$ cat src/rtl/ps2_codes_pkg.sv
`default_nettype none
// ============================================================================
// Module      : ps2_codes_pkg
// Description : Shared definitions for the PS/2 scan-code decoder.
//               - scan-code constants (set 2)
//               - 2-bit prefix FSM state encoding
//               - ASCII constants for delete, enter and space
//               - map_make(): make code + case select -> {hit, ascii}
// Revision    : 1.0 - initial release
// ============================================================================
package ps2_codes_pkg;

    localparam logic [7:0] SC_BREAK  = 8'hF0;
    localparam logic [7:0] SC_EXT    = 8'hE0;
    localparam logic [7:0] SC_LSHIFT = 8'h12;
    localparam logic [7:0] SC_RSHIFT = 8'h59;
    localparam logic [7:0] SC_CAPS   = 8'h58;
    localparam logic [7:0] SC_ENTER  = 8'h5A;
    localparam logic [7:0] SC_BKSP   = 8'h66;
    localparam logic [7:0] SC_SPACE  = 8'h29;

    localparam logic [7:0] ASCII_DEL   = 8'h7F;
    localparam logic [7:0] ASCII_ENTER = 8'h0D;
    localparam logic [7:0] ASCII_SPACE = 8'h20;

    // Prefix state: which prefix bytes precede the next byte.
    typedef enum logic [1:0] {
        IDLE    = 2'd0,
        BRK     = 2'd1,
        EXT     = 2'd2,
        EXT_BRK = 2'd3
    } ps2_state_e;

    // Returns {hit, ascii}. hit=0 means the make code produces no character.
    // upper only affects letters.
    function automatic logic [8:0] map_make(input logic [7:0] code,
                                            input logic       upper);
        logic [7:0] ch;
        logic       is_letter;
        logic       hit;
        ch        = 8'h00;
        is_letter = 1'b1;
        hit       = 1'b1;
        case (code)
            8'h1C: ch = 8'h61;  8'h32: ch = 8'h62;  8'h21: ch = 8'h63;
            8'h23: ch = 8'h64;  8'h24: ch = 8'h65;  8'h2B: ch = 8'h66;
            8'h34: ch = 8'h67;  8'h33: ch = 8'h68;  8'h43: ch = 8'h69;
            8'h3B: ch = 8'h6A;  8'h42: ch = 8'h6B;  8'h4B: ch = 8'h6C;
            8'h3A: ch = 8'h6D;  8'h31: ch = 8'h6E;  8'h44: ch = 8'h6F;
            8'h4D: ch = 8'h70;  8'h15: ch = 8'h71;  8'h2D: ch = 8'h72;
            8'h1B: ch = 8'h73;  8'h2C: ch = 8'h74;  8'h3C: ch = 8'h75;
            8'h2A: ch = 8'h76;  8'h1D: ch = 8'h77;  8'h22: ch = 8'h78;
            8'h35: ch = 8'h79;  8'h1A: ch = 8'h7A;
            default: is_letter = 1'b0;
        endcase
        if (!is_letter) begin
            case (code)
                8'h45: ch = 8'h30;  8'h16: ch = 8'h31;  8'h1E: ch = 8'h32;
                8'h26: ch = 8'h33;  8'h25: ch = 8'h34;  8'h2E: ch = 8'h35;
                8'h36: ch = 8'h36;  8'h3D: ch = 8'h37;  8'h3E: ch = 8'h38;
                8'h46: ch = 8'h39;
                SC_SPACE: ch = ASCII_SPACE;
                SC_BKSP:  ch = ASCII_DEL;
                SC_ENTER: ch = ASCII_ENTER;
                default:  hit = 1'b0;
            endcase
        end
        if (is_letter && upper) begin
            ch = ch - 8'h20;
        end
        return {hit, ch};
    endfunction

endpackage
`default_nettype wire

$ cat src/rtl/char_fifo.sv
`default_nettype none
// ============================================================================
// Module      : char_fifo
// Description : First-word-fall-through byte FIFO. dout shows the oldest
//               entry whenever empty=0 (8'h00 when empty). A push while full
//               is accepted only if a pop happens on the same edge.
// Ports       : clock, resetn (async active-low)
//               push/din  - write request and data
//               pop       - remove head (ignored when empty)
//               dout      - head entry
//               empty/full- occupancy flags
// Revision    : 1.0 - initial release
// ============================================================================
module char_fifo #(
    parameter int DEPTH = 4,
    parameter int AW    = 2
) (
    input  logic       clock,
    input  logic       resetn,
    input  logic       push,
    input  logic [7:0] din,
    input  logic       pop,
    output logic [7:0] dout,
    output logic       empty,
    output logic       full
);

    logic [7:0]    r_mem [DEPTH];
    logic [AW-1:0] r_wptr;
    logic [AW-1:0] r_rptr;
    logic [AW:0]   r_count;

    logic w_do_pop;
    logic w_do_push;

    assign empty = (r_count == '0);
    assign full  = (r_count == (AW+1)'(DEPTH));

    assign w_do_pop  = pop & ~empty;
    // When full, the slot under the write pointer is the head being popped,
    // so a simultaneous push can reuse it.
    assign w_do_push = push & (~full | w_do_pop);

    assign dout = empty ? 8'h00 : r_mem[r_rptr];

    always_ff @(posedge clock or negedge resetn) begin
        if (!resetn) begin
            for (int i = 0; i < DEPTH; i++) begin
                r_mem[i] <= 8'h00;
            end
            r_wptr  <= '0;
            r_rptr  <= '0;
            r_count <= '0;
        end else begin
            if (w_do_push) begin
                r_mem[r_wptr] <= din;
                r_wptr        <= r_wptr + 1'b1;
            end
            if (w_do_pop) begin
                r_rptr <= r_rptr + 1'b1;
            end
            r_count <= r_count + (AW+1)'(w_do_push) - (AW+1)'(w_do_pop);
        end
    end

endmodule
`default_nettype wire

$ cat src/rtl/ps2_ascii_decoder.sv
`default_nettype none
// ============================================================================
// Module      : ps2_ascii_decoder
// Description : Converts a PS/2 set-2 scan-code byte stream into ASCII
//               characters for key presses. Tracks F0 (break) and E0
//               (extended) prefixes plus left/right shift, and queues
//               characters in a small FWFT FIFO with valid/ready handshake.
// Ports       : clock, resetn (async active-low)
//               ps2_key_pressed/ps2_key_data - one strobe per scan byte
//               char_valid/char_ready/char_data - character output handshake
//               shift_active - either shift key held
//               overflow     - sticky, a character was dropped (FIFO full)
//               caps_lock    - caps flag (only with PS2_CAPSLOCK_EN)
// Options     : define PS2_CAPSLOCK_EN to enable caps-lock handling and the
//               caps_lock output.
// Revision    : 1.0 - initial release
// ============================================================================
module ps2_ascii_decoder
    import ps2_codes_pkg::*;
#(
    parameter int FIFO_DEPTH = 4,
    parameter int FIFO_AW    = 2
) (
    input  logic       clock,
    input  logic       resetn,
    input  logic       ps2_key_pressed,
    input  logic [7:0] ps2_key_data,
    input  logic       char_ready,
    output logic       char_valid,
    output logic [7:0] char_data,
    output logic       shift_active,
    output logic       overflow
`ifdef PS2_CAPSLOCK_EN
    ,
    output logic       caps_lock
`endif
);

    ps2_state_e r_state;
    ps2_state_e w_state_next;
    logic       r_lshift;
    logic       r_rshift;
    logic       w_lshift_next;
    logic       w_rshift_next;
    logic       r_overflow;

    logic       w_push;
    logic [7:0] w_char;
    logic [8:0] w_map;
    logic       w_upper;
    logic       w_empty;
    logic       w_full;

`ifdef PS2_CAPSLOCK_EN
    logic r_caps;
    logic r_caps_held;       // suppresses typematic repeats of the caps key
    logic w_caps_next;
    logic w_caps_held_next;
    assign w_upper   = (r_lshift | r_rshift) ^ r_caps;
    assign caps_lock = r_caps;
`else
    assign w_upper   = r_lshift | r_rshift;
`endif

    assign w_map = map_make(ps2_key_data, w_upper);

    // ------------------------------------------------------------------
    // Prefix FSM, shift tracking and character selection
    // ------------------------------------------------------------------
    always_comb begin
        w_state_next  = r_state;
        w_lshift_next = r_lshift;
        w_rshift_next = r_rshift;
        w_push        = 1'b0;
        w_char        = 8'h00;
`ifdef PS2_CAPSLOCK_EN
        w_caps_next      = r_caps;
        w_caps_held_next = r_caps_held;
`endif
        if (ps2_key_pressed) begin
            case (r_state)
                IDLE: begin
                    if (ps2_key_data == SC_BREAK) begin
                        w_state_next = BRK;
                    end else if (ps2_key_data == SC_EXT) begin
                        w_state_next = EXT;
                    end else begin
                        case (ps2_key_data)
                            SC_LSHIFT: w_lshift_next = 1'b1;
                            SC_RSHIFT: w_rshift_next = 1'b1;
`ifdef PS2_CAPSLOCK_EN
                            SC_CAPS: begin
                                if (!r_caps_held) begin
                                    w_caps_next      = ~r_caps;
                                    w_caps_held_next = 1'b1;
                                end
                            end
`endif
                            default: begin
                                w_push = w_map[8];
                                w_char = w_map[7:0];
                            end
                        endcase
                    end
                end
                BRK: begin
                    w_state_next = IDLE;
                    case (ps2_key_data)
                        SC_LSHIFT: w_lshift_next = 1'b0;
                        SC_RSHIFT: w_rshift_next = 1'b0;
`ifdef PS2_CAPSLOCK_EN
                        SC_CAPS:   w_caps_held_next = 1'b0;
`endif
                        default: ;
                    endcase
                end
                EXT: begin
                    w_state_next = (ps2_key_data == SC_BREAK) ? EXT_BRK : IDLE;
                end
                default: begin
                    w_state_next = IDLE;
                end
            endcase
        end
    end

    always_ff @(posedge clock or negedge resetn) begin
        if (!resetn) begin
            r_state    <= IDLE;
            r_lshift   <= 1'b0;
            r_rshift   <= 1'b0;
            r_overflow <= 1'b0;
        end else begin
            r_state  <= w_state_next;
            r_lshift <= w_lshift_next;
            r_rshift <= w_rshift_next;
            // full implies non-empty, so char_ready alone means a pop happens
            if (w_push && w_full && !char_ready) begin
                r_overflow <= 1'b1;
            end
        end
    end

`ifdef PS2_CAPSLOCK_EN
    always_ff @(posedge clock or negedge resetn) begin
        if (!resetn) begin
            r_caps      <= 1'b0;
            r_caps_held <= 1'b0;
        end else begin
            r_caps      <= w_caps_next;
            r_caps_held <= w_caps_held_next;
        end
    end
`endif

    assign shift_active = r_lshift | r_rshift;
    assign overflow     = r_overflow;
    assign char_valid   = ~w_empty;

    // ------------------------------------------------------------------
    // Character buffer
    // ------------------------------------------------------------------
    char_fifo #(
        .DEPTH (FIFO_DEPTH),
        .AW    (FIFO_AW)
    ) u_char_fifo (
        .clock  (clock),
        .resetn (resetn),
        .push   (w_push),
        .din    (w_char),
        .pop    (char_ready),
        .dout   (char_data),
        .empty  (w_empty),
        .full   (w_full)
    );

endmodule
`default_nettype wire

$ cat config.mk
export PLATFORM = ihp-sg13g2
export DESIGN_NAME = ps2_ascii_decoder
export DESIGN_NICKNAME = d
export VERILOG_FILES = /design/src/rtl/ps2_codes_pkg.sv /design/src/rtl/char_fifo.sv /design/src/rtl/ps2_ascii_decoder.sv
export SDC_FILE = /design/constraint.sdc
export NUM_CORES = 1
export LEC_CHECK = 0
export BUFFER_PORTS_ARGS = -buffer_cell sg13g2_buf_1
export CAP_MARGIN = 10
export CORE_MARGIN = 20
export CORE_UTILIZATION = 61
export DETAILED_ROUTE_END_ITERATION = 8
export PLACE_DENSITY = 0.85
export SLEW_MARGIN = 15
export SYNTH_ARGS = -nofsm -noshare
export SYNTH_HDL_FRONTEND = slang
export SYNTH_SLANG_ARGS = --single-unit
$ cat constraint.sdc
create_clock -name clock -period 2 [get_ports clock]
set_input_delay 0.4 -clock clock [delete_from_list [all_inputs] [get_ports clock]]
set_output_delay 0.4 -clock clock [all_outputs]
set_load 0.005 [all_outputs]
==> impl_metrics.csv, run 1 <==
group,metric,value,unit
synth,syn_avg_cell_area,16.4,µm²
cts,clock-sinks,40,
sta,tightest_slew,0.527,ns
floorplan,fp.dieH,135,µm
synth,synth_area_leaders,"dfrbpq_1, mux2_1, mux4_1",
setup_path,reg2reg_to,"u_char_fifo.r_count[0]",
synth,netlist_area,0.00546,mm²
detailed_routing,drt-total-wl,10.6,mm
min_path,worstHoldEndpoint,"r_rshift",
cts,cts_tree,"done",
place,gp_congestion,0.531,
synth,synth_area_leader_cell,"dfrbpq_1",
finish,syn2layout_area_growth,7.11,%
detailed_routing,first_pass_iters,4,
synth,yosys.area_share.simple,0.290,
synth,synth_flop_cell,"dfrbpq_1",
finish,seq_area,0.00196,mm²
synth,ys_ff_latch,40,
sta,finalHoldViolations,0,
sta,max-slew-margin-rel,0.790,
pwr,clockPowerShare,0.145,
setup_path,crit_required,2.09,ns
run,drv_cap,0,
cts,clk_path_buf_depth,2,
sta,drv_slew,0,
grt,grt_pass1_wl,17.1,mm
detailed_routing,antenna_left,0,
synth,ys_types,36,
synth,syn-num-nets,345,
pwr,p_int,1.76,mW
synth,netlist_top_cells_count,"dfrbpq_1, mux2_1, nand2_1, nor2_1, o21ai_1",
floorplan,die_x,135,µm
synth,synth_comb_area_leader,"simple AND/OR/NAND/NOR gates",
synth,synthMuxAreaShare,0.155,
cts,clk_root_buffer_cell,"buf_4",
finish,final_util,0.686,
cts,clk_latency,0.22,ns
floorplan,rows,24,
grt,overflow,0,
floorplan,taps,0,
min_path,min_path_cells,2,
min_path,hp-start,"r_rshift",
detailed_routing,vias,2786,
finish,drive_above_1_share,0.0911,
synth,synth_cells,333,
finish,final_area,0.00585,mm²
place,place_area,0.00572,mm²
setup_path,setup.worst_path.end_class,"register",
floorplan,dieArea,0.0181,mm²
synth,synth_top_area_share,0.359,
pwr,p_leak,199,nW
finish,fin_nets,409,
detailed_routing,drtIter0Drc,273,
grt,grt_pass1_vias,2713,
grt,antenna_found_initial,0,
setup_path,start_kind,"input port",
cts,cts_hold_buf,0,
synth,synth-xor-area-share,0.0213,
sta,max_freq,0.537,GHz
finish,diodes,0,
pwr,power_density,380,mW/mm²
synth,synth-compound-area-share,0.0896,
setup_path,reg2reg_slack,0.78,ns
sta,rsz0062_at_grt,"false",
detailed_routing,wl_per_cell,26.7,µm
pwr,p_total,2.22,mW
sta,skew,0.00443,ns
sta,finalSetupViolCount,0,
min_path,hold_class,"register to register",
pwr,seqPwrFrac,0.619,
grt,grt_max_degree,9,
floorplan,ios,23,
detailed_routing,drt-vias-per-instance,7.05,
floorplan,core,0.00853,mm²
synth,synth.most_common_cell,"dfrbpq_1",
cts,post_cts_resized,0,
finish,final_cells,395,
setup_path,critPathMaxFanout,7,
setup_path,path_class,"input port to register",
grt,track_usage,0.0838,
setup_path,r2r_cells,5,
floorplan,start_util,0.640,
synth,synth_warnings,1,
sta,period_share,0.931,
place,port_buffers,21,
place,dp_cells,386,
sta,post-route-min-period,1.86,ns
pwr,ir_worst_vdd,2.81,mV
finish,multi_input_area,0.00304,mm²
detailed_routing,route.detailed.drc,0,
setup_path,reg2reg_from,"u_char_fifo.r_count[2]",
setup_path,cp.arrival,1.95,ns
pwr,power.switching,0.467,mW
cts,htreeDepth,3,
pwr,combPwrFrac,0.236,
pwr,sw_frac_of_total,0.210,
cts,post-cts-setup-buffers,0,
cts,path_clk_slew,0.04,ns
finish,num-fill-cells,415,
place,place_hpwl,8.59,mm
sta,drv_fanout,0,
outcome,status,"finished, final reports clean",
synth,synth_seq_area_share,0.359,
cts,cts_buffers,9,
[state kept, by name (all words and copies together) (netlist names)]
| name | cells |
|---|---|
| u_char_fifo.r_mem | 28 |
| u_char_fifo.r_count | 3 |
| r_state | 2 |
| u_char_fifo.r_rptr | 2 |
| u_char_fifo.r_wptr | 2 |
| overflow | 1 |
| r_lshift | 1 |
| r_rshift | 1 |
[metrics by stage]
stage | hold WS (ns) | setup WS [ns] | TNS, ns
after global routing | 0.306 | 0.0506 | 0
after global placement | 0.270 | 0.0540 | 0
final | 0.286 | 0.138 | 0
after CTS | 0.290 | 0.203 | 0
after floorplan | 0.261 | 0.381 | 0
after detailed placement | 0.278 | -0.0312 | -0.0408
[cell type report]
| type | instances | area share |
|---|---|---|
| inverters | 12 | 0.0112 |
| clock buffers | 9 | 0.0223 |
| repair buffers | 75 | 0.111 |
| multi-input cells | 258 | 0.519 |
| flip-flops and latches | 40 | 0.335 |
| tie cells | 1 | 0.00124 |
[power groups by stage]
stage	clock network [mW]	registers [mW]	logic, mW
floorplan	0	1.32	0.473
global placement	0	1.39	0.511
detailed placement	0	1.39	0.523
CTS	0.330	1.38	0.525
global route	0.358	1.39	0.566
finish	0.322	1.38	0.525
[kinds of logic after synthesis]
family,Yosys count
compound gates,48
xor+xnor,8
buf+inv,34
flops,40
mux,39
other cells,1
simple gates,163
[critical path, cell delays in order]
cell      delay, ns
buf_1          0.14
or2_1          0.21
nor3_2         0.10
a221oi_1       0.21
and4_1         0.24
nand3_1        0.18
buf_1          0.17
a221oi_1       0.17
a221oi_1       0.11
[cell usage in the layout, fill, tap and decap left out, types with 3 or more instances in the layout]
master     n
a21o_1     3
inv_1     12
buf_1     65
dfrbpq_1  40
and2_1    11
or2_1      7
buf_4      9
nand4_1   16
mux2_1    32
nor2_2     4
and4_1     5
nand3b_1   4
a22oi_1    6
nor3_2     3
xnor2_1    7
nand2_1   22
buf_2      4
buf_8      6
nand2b_1   5
nor2_1    22
nand3_1   15
o21ai_1   19
nor4_1     9
a221oi_1   6
nor3_1    13
a21oi_1   14
nor2b_2    6
nor2b_1   14
mux4_1     7
[how the worst max path moves through the flow]
stage,from,endpoint,cells after the start
3_3_place_gp,ps2_key_data[6],u_char_fifo.r_count[1],9
5_1_grt,ps2_key_data[3],u_char_fifo.r_count[1],10
6_report,ps2_key_data[6],u_char_fifo.r_count[1],9
2_1_floorplan,ps2_key_data[5],u_char_fifo.r_mem[28],10
4_1_cts,ps2_key_data[6],u_char_fifo.r_count[1],9
3_5_place_dp,ps2_key_data[6],u_char_fifo.r_count[1],9
[routing by layer]
metal	wire (µm)	GRT usage	up-vias
Metal1	-	-	1363
Metal2	5190	0.220	1254
Metal3	4420	0.124	162
Metal4	900	0.00423	7
Metal5	48	0	-
(Power assumes the default switching activity.)
==> run 2, diff against run 1 <==
--- a/config.mk
+++ b/config.mk
@@ -5,7 +5,7 @@
 export SDC_FILE = /design/constraint.sdc
 export NUM_CORES = 1
 export LEC_CHECK = 0
-export BUFFER_PORTS_ARGS = -buffer_cell sg13g2_buf_1
+export BUFFER_PORTS_ARGS = -buffer_cell sg13g2_buf_2
 export CAP_MARGIN = 10
 export CORE_MARGIN = 20
 export CORE_UTILIZATION = 61
==> run 2 against run 1 <==
Compared with the run above:
- power grew 1.5%
- wire length rose by 3.0%
- combinational power increased by 3%
- flip-flop and latch count stayed put
- non-clock buffer count fell by 10
- via count is essentially flat
- final cell count down 2.5%
- global-route usage is 0.29 points higher
- maximum frequency grew 0.52%
- critical path depth grew 1
- worst setup slack gained 0.0097 ns
- count of clock-buffer cells in the layout is the same
==> impl_metrics.csv, run 2 (synthesis gave the netlist of run 1 again) <==
group,metric,value,unit
sta,setup_tns,0,ns
place,place_hpwl,8.53,mm
grt,overflow,0,
cts,post-cts-setup-buffers,0,
setup_path,reg2reg_slack,0.73,ns
sta,drv_fanout,0,
floorplan,start_util,0.640,
detailed_routing,antenna_left,0,
cts,clk_latency,0.23,ns
sta,max-slew-margin-rel,0.761,
setup_path,reg2reg_to,"u_char_fifo.r_count[0]",
setup_path,start_kind,"input port",
cts,path_clk_slew,0.04,ns
finish,final_cell_mix,"dfrbpq_1, buf_1, mux2_1",
setup_path,cp.arrival,1.95,ns
cts,cts_hold_buf,0,
cts,clk_root_buffer_cell,"buf_4",
floorplan,taps,0,
setup_path,startpoint,"ps2_key_data[5]",
finish,largest_reg_flops,28,
pwr,ir_worst_vdd,2.32,mV
floorplan,dieArea,0.0181,mm²
sta,max_freq,0.540,GHz
grt,antenna_found_initial,0,
grt,track_usage,0.0867,
setup_path,setup.worst_path.end_class,"register",
cts,cts_tree,"done",
finish,drive_above_1_share,0.148,
finish,regMostFlops,"u_char_fifo.r_mem",
sta,rsz0062_at_grt,"false",
setup_path,critPathMaxFanout,7,
floorplan,rows,24,
pwr,p_total,2.26,mW
run,drv_cap,0,
sta,finalSetupViolCount,0,
outcome,status,"finished, final reports clean",
finish,diodes,0,
cts,clk_path_buf_depth,2,
sta,post-route-min-period,1.85,ns
cts,post_cts_resized,0,
cts,clock-sinks,40,
detailed_routing,drtIter0Drc,271,
setup_path,reg2reg_from,"u_char_fifo.r_count[2]",
cts,cts_buffers,9,
sta,period_share,0.926,
finish,layout_commonest_cell,"dfrbpq_1",
pwr,p_leak,201,nW
floorplan,ios,23,
setup_path,path_class,"input port to register",
setup_path,slowest_delay,0.24,ns
setup_path,setup.worst_path.end,"u_char_fifo.r_count[1]",
setup_path,r2r_cells,5,
sta,tightest_slew,0.600,ns
detailed_routing,vias,2788,
grt,grt_pass1_wl,17.4,mm
cts,htreeDepth,3,
floorplan,fp.dieH,135,µm
detailed_routing,drt-vias-per-instance,7.24,
sta,finalHoldViolations,0,
detailed_routing,first_pass_iters,5,
finish,syn2layout_area_growth,6.48,%
grt,grt_max_degree,9,
min_path,hold_class,"register to register",
floorplan,die_x,135,µm
floorplan,core,0.00853,mm²
sta,skew,0.00464,ns
grt,grt_pass1_vias,2702,
setup_path,worst-path-buf-inv,4,
setup_path,slowest_stage,"nor4_1",
finish,fin_nets,399,
sta,drv_slew,0,
setup_path,cp_num_cells,10,
detailed_routing,route.detailed.drc,0,
place,gp_congestion,0.537,
detailed_routing,wl_per_cell,28.2,µm
setup_path,crit_required,2.10,ns
finish,largestRegisters,"u_char_fifo.r_mem (28), u_char_fifo.r_count (3)",
detailed_routing,drt-total-wl,10.9,mm
setup_path,crit_chain,"buf_2 > buf_1 > inv_1 > mux2_1 > o21ai_1 > nor4_1 > nand3_1 > buf_1 > a221oi_1 > a221oi_1",
finish,num-fill-cells,413,
pwr,power_density,388,mW/mm²
place,port_buffers,21,
setup_path,crit_family,"buffers and inverters",
## run 2: cell count changes in the layout (fill, tap and decap cells not counted)
cell / change
buf_2: +21
buf_1: -31
## run 2: worst min path at each step
stage / startpoint / endpoint / slack (ns) / depth (start not counted)
global placement: overflow / overflow / 0.27 / 2
detailed placement: r_rshift / r_rshift / 0.28 / 2
CTS: r_lshift / r_lshift / 0.29 / 2
floorplan: r_rshift / r_rshift / 0.26 / 2
finish: r_lshift / r_lshift / 0.29 / 2
global route: r_lshift / r_lshift / 0.31 / 2
## run 2: final cells by class
type | count | area [µm²] | area share
clock buffer | 9 | 131 | 0.0225
inverter | 12 | 65.3 | 0.0112
multi-input combinational | 258 | 3040 | 0.522
sequential | 40 | 1960 | 0.337
tie | 1 | 7.26 | 0.00125
timing repair buffer | 65 | 615 | 0.106
## run 2: metrics by stage
| step | cells | util | setup slack (ns) | hold slack (ns) | instance area, µm² |
|---|---|---|---|---|---|
| finish | 385 | 0.682 | 0.148 | 0.287 | 5820 |
| global route | 385 | 0.682 | 0.0215 | 0.306 | 5820 |
| CTS | 385 | 0.682 | 0.203 | 0.289 | 5820 |
| detailed placement | 376 | 0.666 | -0.0432 | 0.277 | 5690 |
| global placement | 376 | 0.666 | 0.0413 | 0.271 | 5690 |
| floorplan | 333 | - | 0.381 | 0.261 | 5460 |
## run 2: per-layer routing
metal | wire length (µm) | part of all wire | GRT usage | up-vias
Metal1 | - | - | - | 1351
Metal2 | 5470 | 0.50 | 0.226 | 1286
Metal3 | 4700 | 0.43 | 0.130 | 139
Metal4 | 626 | 0.058 | 0.00370 | 12
Metal5 | 74 | 0.0068 | 0 | -
## run 2: power breakdown
part           internal, mW  switching [mW]
registers              1.26           0.118
clock network         0.165           0.173
logic                 0.334           0.206
## run 2: worst min-delay path, stage by stage, from the launching register on
cell      delay [ns]
dfrbpq_1        0.18
nand2_1         0.04
o21ai_1         0.04
